===== src/rtl/fsk_utxd_1byte.sv =====
// One-byte UART transmitter with continuous-phase FSK (DDS sine) modulation.
// Optional `UTXD_PARITY_EN inserts an even-parity bit before the stop bit.
module fsk_utxd_1byte #(
  parameter int FD_DIV      = 1000,
  parameter int SMP_PER_BIT = 50,
  parameter int MARK_INC    = 2621,
  parameter int SPACE_INC   = 5243
) (
  input  logic        clk,
  input  logic        rst,
  input  logic        st,
  input  logic [7:0]  TX_dat,
  output logic [11:0] FSK_SH,
  output logic        TXD,
  output logic        en_tx_byte,
  output logic [3:0]  cb_tx_bit,
  output logic        ce_Fd,
  output logic        ce_bit,
  output logic        T_end
);

  localparam int FDW = (FD_DIV > 1) ? $clog2(FD_DIV) : 1;
  localparam int SBW = (SMP_PER_BIT > 1) ? $clog2(SMP_PER_BIT) : 1;

`ifdef UTXD_PARITY_EN
  localparam logic [3:0] LAST = 4'd10;
`else
  localparam logic [3:0] LAST = 4'd9;
`endif

  localparam logic [0:0] IDLE = 1'b0;
  localparam logic [0:0] SEND = 1'b1;

  logic [0:0]     state;
  logic [FDW-1:0] cb_Fd;
  logic [SBW-1:0] cb_smp;
  logic [15:0]    phase;
  logic [7:0]     sreg;
`ifdef UTXD_PARITY_EN
  logic           par;
`endif
  logic           accept;

  // Quarter-wave table of round(2000*sin(2*pi*i/64)), i=0..16; the other
  // three quadrants are mirrored from it.
  function automatic logic [11:0] sin_lut(input logic [5:0] k);
    logic [4:0]  i;
    logic [10:0] off;
    i = k[4] ? (5'd16 - {1'b0, k[3:0]}) : {1'b0, k[3:0]};
    case (i)
      5'd0:    off = 11'd0;
      5'd1:    off = 11'd196;
      5'd2:    off = 11'd390;
      5'd3:    off = 11'd581;
      5'd4:    off = 11'd765;
      5'd5:    off = 11'd943;
      5'd6:    off = 11'd1111;
      5'd7:    off = 11'd1269;
      5'd8:    off = 11'd1414;
      5'd9:    off = 11'd1546;
      5'd10:   off = 11'd1663;
      5'd11:   off = 11'd1764;
      5'd12:   off = 11'd1848;
      5'd13:   off = 11'd1914;
      5'd14:   off = 11'd1962;
      5'd15:   off = 11'd1990;
      default: off = 11'd2000;
    endcase
    return k[5] ? (12'd2048 - {1'b0, off}) : (12'd2048 + {1'b0, off});
  endfunction

  assign en_tx_byte = (state == SEND);
  assign ce_Fd      = (cb_Fd == FDW'(FD_DIV - 1));
  assign ce_bit     = en_tx_byte && ce_Fd && (cb_smp == SBW'(SMP_PER_BIT - 1));
  // T_end blocks a start in its own clk, even though the FSM is already idle
  assign accept     = st && !en_tx_byte && !T_end;

  always_ff @(posedge clk) begin
    if (rst) begin
      state     <= IDLE;
      cb_Fd     <= '0;
      cb_smp    <= '0;
      phase     <= '0;
      sreg      <= '0;
`ifdef UTXD_PARITY_EN
      par       <= 1'b0;
`endif
      FSK_SH    <= 12'd2048;
      TXD       <= 1'b1;
      cb_tx_bit <= '0;
      T_end     <= 1'b0;
    end else begin
      T_end <= 1'b0;
      cb_Fd <= ce_Fd ? '0 : cb_Fd + FDW'(1);
      // phase runs freely across bit boundaries; tone follows TXD before this edge
      if (ce_Fd) begin
        FSK_SH <= sin_lut(phase[15:10]);
        phase  <= phase + (TXD ? 16'(MARK_INC) : 16'(SPACE_INC));
      end
      case (state)
        IDLE: if (accept) begin
          state     <= SEND;
          sreg      <= TX_dat;
`ifdef UTXD_PARITY_EN
          par       <= ^TX_dat;
`endif
          cb_tx_bit <= '0;
          TXD       <= 1'b0;
          cb_smp    <= '0;
          cb_Fd     <= '0;
        end
        default: if (ce_Fd) begin
          if (ce_bit) begin
            cb_smp <= '0;
            if (cb_tx_bit == LAST) begin
              state     <= IDLE;
              cb_tx_bit <= '0;
              TXD       <= 1'b1;
              T_end     <= 1'b1;
            end else begin
              cb_tx_bit <= cb_tx_bit + 4'd1;
              if (cb_tx_bit < 4'd8) begin
                TXD  <= sreg[0];
                sreg <= {1'b0, sreg[7:1]};
              end
`ifdef UTXD_PARITY_EN
              else if (cb_tx_bit == 4'd8) TXD <= par;
`endif
              else TXD <= 1'b1;
            end
          end else begin
            cb_smp <= cb_smp + SBW'(1);
          end
        end
      endcase
    end
  end

endmodule


===== config.mk =====
export PLATFORM = asap7
export DESIGN_NAME = fsk_utxd_1byte
export DESIGN_NICKNAME = d
export VERILOG_FILES = /design/src/rtl/fsk_utxd_1byte.sv
export SDC_FILE = /design/constraint.sdc
export NUM_CORES = 1
export LEC_CHECK = 0
export BUFFER_PORTS_ARGS = -buffer_cell BUFx3_ASAP7_75t_R
export CAP_MARGIN = 25
export CORE_MARGIN = 1
export CORE_UTILIZATION = 25
export CORNER = TC
export DETAILED_ROUTE_END_ITERATION = 6
export MAX_ROUTING_LAYER = M5
export PLACE_DENSITY = 0.53
export SLEW_MARGIN = 20
export SYNTH_ARGS = -nofsm -noshare
export SYNTH_HDL_FRONTEND = slang
export SYNTH_SLANG_ARGS = --single-unit
export TNS_END_PERCENT = 50

===== constraint.sdc =====
# times in ps, capacitances in fF
create_clock -name clk -period 450 [get_ports clk]
set_input_delay 45 -clock clk [delete_from_list [all_inputs] [get_ports clk]]
set_output_delay 45 -clock clk [all_outputs]
set_load 1 [all_outputs]

==> qor.csv, run 1 <==
metric;value;unit
Peak VDD IR;2500;uV
core area;231.1;sq um
Slew Viols, Final;0;
multi-input logic area;36.95;sq um
Leak Pwr;66.54;nW
post-synthesis sequential area ratio;29.17;%
hold_buf cts;0;
unrepaired setup endpoints after global routing;false;
Synth area leader;DFFHQNx1;
slowest cell delay on critical path;81;ps
Synth cell types;34;
Post-Layout Inst Area;65.57;sq um
Reg clk slew, reported paths;23;ps
Core Rows;56;
Power, Total;0.3599;mW
clk_skew;3.857;ps
Initial Util;25.52;%
Sw Pwr;0.08500;mW
crit path kind;reg2out;
non-filler cells in the finished layout;620;
Final Critical Period;414.4;ps
arrival time at the worst endpoint;369;ps
Clock Latency Late Sink;65;ps
Antenna diodes;0;
fraction of layout cells with a size suffix above 1;34.25;%
Die Ht;17.36;microns
Root Buffer;BUFx4;
ys flop type;DFFHQNx1;
commonest cells in the netlist;DFFHQNx1, NAND2x1, AO21x1;
vias in the first global route;4015;
first-pass GRT wire length;1952;microns
period utilisation layout;92.08;%
Hold Vio Cnt, Final;0;
total wire length;1217;microns
slowest CP cell;OR5x1;
Routability Congestion;0.5678;
CTS tree;built;
WL per Instance;1.963;microns
Cells after Synth;491;
FF+latch area;17.20;sq um
Via density;6.940;
Port Buffers;31;
Vias;4303;
highest clock rate;2413;MHz
post-synth top area share;29.17;%
Synth Warn #;1;
# clock sinks;59;
HPWL after DPL;837.9;microns
pwr dens;5488;nW/um^2
P_int;0.2748;mW
dpl cell area;62.77;sq um
sw frac;23.62;%
H-tree lvl count;3;
Die Width;17.36;microns
Final setup viols;0;
Avg Cell Area, Syn;0.1201;sq um
max-cap viol count;0;
critical-path cell list;OR5x1, OR5x1, OR2x2, INVx1, BUFx3;
# placed instances;604;
Max-slew headroom;42.73;%
leading post-synthesis cells by cell area;DFFHQNx1, NAND2x1, AO21x1;
post_cts resized;0;
critical path capture point type;output pin;
largest fanout on the critical path;9;
Worst Setup Start Kind;flip-flop;
Worst-Margin Slew;183.3;ps
asr flop ratio synth;0;%
Hold Path Cell Cnt;3;
Pre-antenna DRT Iters;4;
FILL cells;1017;
sequential power share;44.5;%
Worst EP required;405;ps
combinational share of power;6.7;%
Detailed Route Iter0 Violations;123;
most common cell in the synthesized netlist;DFFHQNx1;
Min Hold Slack;18.34;ps
largest net degree at the start of global routing;36;
Bufs on Longest Clock Path;2;
register bit total from synthesis;59;
GRT overflow;0;
synthesized area;58.98;sq um
status;complete, no violations;
Net Count, Synth;504;
Area Growth Syn to Fin;11.17;%
most frequent CP cell;OR5x1;
R2R cell count;7;
Routed Antenna Nets;0;
hold crit path type;in2reg;
DIE AREA;301.3;sq um
Total GRT Usage;6.471;%
setup TNS;0;ps
TritonCTS Buffers;9;
# IOs;32;
number of nets in the layout;516;
Post-CTS Setup Bufs;0;
Clock Power Share;48.8;%
DRC;0;
[state kept, by name (all words and copies together) (netlist names)]
name and flops:
phase 16, FSK_SH 12, cb_Fd 10, sreg 8, cb_smp 6, cb_tx_bit 4, TXD 1, T_end 1
en_tx_byte 1
[metal layers]
| layer | wire length (microns) | vias to the layer above | share of wire (%) | global-route usage (%) |
|---|---|---|---|---|
| M7 | 0 | - | 0 | - |
| M6 | 0 | 0 | 0 | - |
| M5 | 31 | 0 | 2.5 | 1.597 |
| M4 | 73 | 33 | 6.0 | 1.648 |
| M3 | 584 | 177 | 48 | 9.445 |
| M2 | 527 | 2365 | 43 | 11.66 |
| M1 | - | 1728 | - | - |
[area by class of cell]
cell class                 count  area share [%]
clock inverter                 4          0.8672
multi-input combinational    352           56.35
tap                          112           4.981
inverter                      40           2.691
timing repair buffer          41           5.470
clock buffer                  12           3.402
sequential                    59           26.24
[power groups by stage]
| stage | clock, mW | sequential (mW) | combinational, mW |
|---|---|---|---|
| global placement | 0 | 0.167 | 0.0242 |
| global route | 0.183 | 0.160 | 0.0256 |
| CTS | 0.178 | 0.160 | 0.0245 |
| finish | 0.176 | 0.160 | 0.0242 |
| floorplan | 0 | 0.166 | 0.0206 |
| detailed placement | 0 | 0.167 | 0.0243 |
[cell usage in the layout, fill, tap and decap left out, drive strengths merged]
master / count
AO21: 40
AO221: 3
AND3: 24
OR3: 35
OA211: 28
AO222: 1
NOR2: 23
INV: 43
FA: 2
AO33: 1
NAND3: 2
CKINVDC: 1
NAND2: 47
OR2: 9
AND2: 28
OR4: 7
MAJ: 2
OAI21: 11
OA31: 1
XOR2: 11
AOI211: 13
AOI21: 11
AOI22: 1
NOR3: 1
BUF: 53
DFFHQN: 59
AO32: 7
OA21: 24
XNOR2: 10
OR5: 4
AND4: 6
[logic make-up after synthesis]
| group | Yosys count | share of synthesized area (%) |
|---|---|---|
| AO/OA/AOI/OAI | 141 | 27.12 |
| XOR/XNOR | 21 | 5.711 |
| adder cells (fa/ha/maj) | 4 | 1.137 |
| buffers and inverters | 80 | 8.183 |
| flip-flops | 59 | 29.17 |
| AND/OR/NAND/NOR | 186 | 28.68 |
[path summary, 6_finish.rpt]
| check | from | endpoint | slack, ps |
|---|---|---|---|
| worst max register to register | cb_Fd[0]$_SDFF_PP0_ | sreg[7]$_SDFFE_PP0P_ | 66 |
| worst min-delay path | TX_dat[7] | sreg[7]$_SDFFE_PP0P_ | 18 |
| worst max-delay path | cb_Fd[0]$_SDFF_PP0_ | ce_bit | 36 |
| worst min register to register | sreg[5]$_SDFFE_PP0P_ | sreg[5]$_SDFFE_PP0P_ | 57 |
[worst max-delay path: cells and delay by family (launching register included)]
family / cells / cell delay (ps)
and+or+nand+nor: 3 / 179
DFF: 1 / 70
buffers and inverters: 2 / 54
[metrics by stage]
| stage | setup WS, ps | utilization, % |
|---|---|---|
| finish | 35.65 | 28.38 |
| global route | 20.67 | 28.38 |
| CTS | 31.75 | 28.38 |
| detailed placement | 67.67 | 27.16 |
| global placement | 74.10 | 27.16 |
| floorplan | 69.16 | - |
No activity file was read; power rests on OpenSTA's default activity.
==> run 2: changes to the inputs <==
--- a/config.mk
+++ b/config.mk
@@ -5,8 +5,9 @@
 export SDC_FILE = /design/constraint.sdc
 export NUM_CORES = 1
 export LEC_CHECK = 0
+export ABC_AREA = 1
 export BUFFER_PORTS_ARGS = -buffer_cell BUFx3_ASAP7_75t_R
-export CAP_MARGIN = 25
+export CAP_MARGIN = 20
 export CORE_MARGIN = 1
 export CORE_UTILIZATION = 25
 export CORNER = TC
==> run 2 against run 1 <==
Against the previous run:
- wire length fell by 7.1%
- clock skew is essentially flat
- register-to-register slack gained 26 ps
- die area is 1.7% higher
- synthesized cell count increased by 3.1%
- flip-flop and latch count did not move
- total power shrank 3.1%
- sequential share of layout area shrank 0.51 points
- largest cell class unchanged
- clock-buffer cell count up 3
- non-clock buffer count decreased by 5
- largest power group is now registers
- critical path type is now reg2reg
- sequential power is essentially flat
- global-route usage is 0.33 points lower
==> qor.csv, run 2 <==
metric;value;unit;change
Final setup viols;0;;unchanged
Cells after Synth;506;;+3.1%
status;complete, no violations;;
M4 Use GR;1.719;%;+0.072 points
hold_buf cts;0;;unchanged
Hold Vio Cnt, Final;0;;unchanged
layer with the highest usage;M2;;
P_int;0.2659;mW;-3.3%
Avg Cell Area, Syn;0.1189;sq um;-1.0%
unrepaired setup endpoints after global routing;false;;
number of nets in the layout;544;;+5.4%
# IOs;32;;unchanged
Top Registers;phase (16), FSK_SH (12), cb_Fd (10);;
critical path capture point type;flip-flop;;
Worst-Margin Slew;177.2;ps;-6.043 ps
synthesized area;60.14;sq um;+2.0%
Root Buffer;BUFx4;;
multi-input logic area;37.63;sq um;+1.9%
CTS tree;built;;
commonest cells in the netlist;INVx1, DFFHQNx1, NAND2x1;;
max FFs per register;16;;unchanged
most frequent cells in the layout;INVx1, DFFHQNx1, NAND2x1;;
Post-Layout Inst Area;66.86;sq um;+2.0%
Total GRT Usage;6.140;%;-0.33 points
largest net degree at the start of global routing;31;;-14%
max-cap viol count;0;;unchanged
post_cts resized;0;;unchanged
Bufs on Longest Clock Path;2;;unchanged
Hold Path Cell Cnt;3;;unchanged
GRT overflow;0;;unchanged
# clock sinks;59;;unchanged
final core utilization;28.13;%;-0.24 points
GR Util M3;9.497;%;+0.052 points
Antenna diodes;0;;unchanged
Synth Warn #;1;;unchanged
post-synth top area share;28.61;%;-0.57 points
clk_skew;3.837;ps;-0.01998 ps
dpl cell area;64.57;sq um;+2.9%
asr flop ratio synth;0;%;unchanged
Initial Util;25.30;%;-0.22 points
period utilisation layout;79.61;%;-12 points
Area Growth Syn to Fin;11.18;%;about the same
first-pass GRT wire length;1879;microns;-3.7%
Worst Setup Start Kind;flip-flop;;
Detailed Route Iter0 Violations;81;;-34%
Max-slew headroom;44.62;%;+1.9 points
largest fanout on the critical path;10;;+1
commonest non-fill, non-tap cell in the layout;INVx1;;
Port Buffers;31;;unchanged
sequential power share;45.5;%;+1.0 points
Reg clk slew, reported paths;22;ps;-2 ps
post-synthesis sequential area ratio;28.61;%;-0.57 points
Clock Power Share;45.0;%;-3.8 points
Worst EP required;501;ps;+96 ps
Pre-antenna DRT Iters;4;;unchanged
register bit total from synthesis;59;;unchanged
fraction of layout cells with a size suffix above 1;25.00;%;-9.3 points
arrival time at the worst endpoint;409;ps;+40 ps
leading post-synthesis cells by cell area;DFFHQNx1, AOI21x1, NAND2x1;;
Final Critical Period;358.2;ps;-56.11 ps
ys flop type;DFFHQNx1;;
crit path kind;reg2reg;;
DIE AREA;306.6;sq um;+1.7%
Synth area leader;DFFHQNx1;;
core area;237.7;sq um;+2.9%
largest reg by FF count;phase;;
setup TNS;0;ps;unchanged
Die Width;17.51;microns;+0.87%
sw frac;23.71;%;+0.088 points
TritonCTS Buffers;9;;unchanged
FF+latch area;17.20;sq um;unchanged
H-tree lvl count;3;;unchanged
Sw Pwr;0.08264;mW;-2.8%
Routability Congestion;0.5903;;+4.0%
hold crit path type;in2reg;;
DRC;0;;unchanged
Leak Pwr;63.89;nW;-4.0%
pwr dens;5213;nW/um^2;-5.0%
Die Ht;17.51;microns;+0.87%
HPWL after DPL;841.2;microns;+0.39%
Slew Viols, Final;0;;unchanged
highest clock rate;2791;MHz;+16%
most common cell in the synthesized netlist;INVx1;;
FILL cells;1075;;+5.7%
Routed Antenna Nets;0;;unchanged
vias in the first global route;4070;;+1.4%
Post-CTS Setup Bufs;0;;unchanged
Peak VDD IR;2257;uV;-9.7%
total wire length;1131;microns;-7.1%
GR Util M2;10.83;%;-0.83 points
WL per Instance;1.740;microns;-11%
R2R cell count;8;;+1
Vias;4067;;-5.5%
Synth cell types;33;;-2.9%
Via density;6.257;;-9.8%
Clock Latency Late Sink;63;ps;-2 ps
combinational share of power;9.5;%;+2.8 points
Core Rows;57;;+1.8%
Net Count, Synth;519;;+3.0%
-- run 2: cell count changes after synthesis, moves of 14 or more --
cell / before / now
OR3x1: 35 / 6
INVx1: 39 / 66
BUFx2: 38 / 14
NOR2x1: 23 / 51
OAI21x1: 11 / 27
OA211x2: 28 / 1
NAND3x1: 2 / 16
AOI21x1: 11 / 44
-- run 2: cells by family (layout without fill, tap and decap cells) --
kind of cell / after synthesis / count (layout) / share of synthesized area, %
flip-flops: 59 / 59 / 28.61
AO/OA/AOI/OAI: 151 / 151 / 27.10
XOR/XNOR: 25 / 25 / 6.691
adder cells (fa/ha/maj): 2 / 2 / 0.6788
AND/OR/NAND/NOR: 175 / 175 / 28.10
buffers and inverters: 94 / 124 / 8.824
-- run 2: through the flow --
step	power [mW]	cells	setup WS, ps	hold slack, ps
final	0.3486	650	91.76	8.941
after global routing	0.3592	650	77.78	4.052
after CTS	0.3524	650	92.30	5.944
after detailed placement	0.1986	634	91.41	63.18
after global placement	0.1982	634	97.70	62.90
after floorplan	0.1938	506	155.8	59.23
-- run 2: cell type report --
cell class	count	area share, %
Tap cell	114	4.972
Clock buffer	15	3.314
Inverter	72	4.884
Sequential cell	59	25.73
Multi-Input combinational cell	353	56.28
Clock inverter	1	0.1090
Timing Repair Buffer	36	4.710
-- run 2: critical path: stages (launching register included) --
cell and delay, ps:
DFFHQNx1 102, AOI21x1 43, AOI21x1 51, NOR2x1 38, NOR2x1 19, OAI21x1 16, NAND2x2 22, XOR2x1 26
OA21x2 25
-- run 2: worst paths after layout --
path                                        startpoint                     end  slack (ps)
worst min register to register  cb_smp[1]$_SDFFE_PP0P_  cb_smp[1]$_SDFFE_PP0P_          64
worst max-delay path            phase[10]$_SDFFE_PP0P_  FSK_SH[1]$_SDFFE_PP0P_          92
worst max register to register  phase[10]$_SDFFE_PP0P_  FSK_SH[1]$_SDFFE_PP0P_          92
worst min-delay path                         TX_dat[7]    sreg[7]$_SDFFE_PP0P_           9
-- run 2: routing by layer --
layer  wire (microns)  vias to the layer above
M1                  -                     1690
M2                479                     2227
M3                569                      120
M4                 61                       30
M5                 21                        0
M6                  0                        0
M7                  0                        -
-- run 2: power by group through the flow --
stage,sequential (mW),combinational (mW),clock [mW]
5_1_grt,0.159,0.0349,0.166
6_report,0.159,0.0331,0.157
3_5_place_dp,0.165,0.0334,0
2_1_floorplan,0.165,0.0287,0
3_3_place_gp,0.165,0.0331,0
4_1_cts,0.159,0.0335,0.160
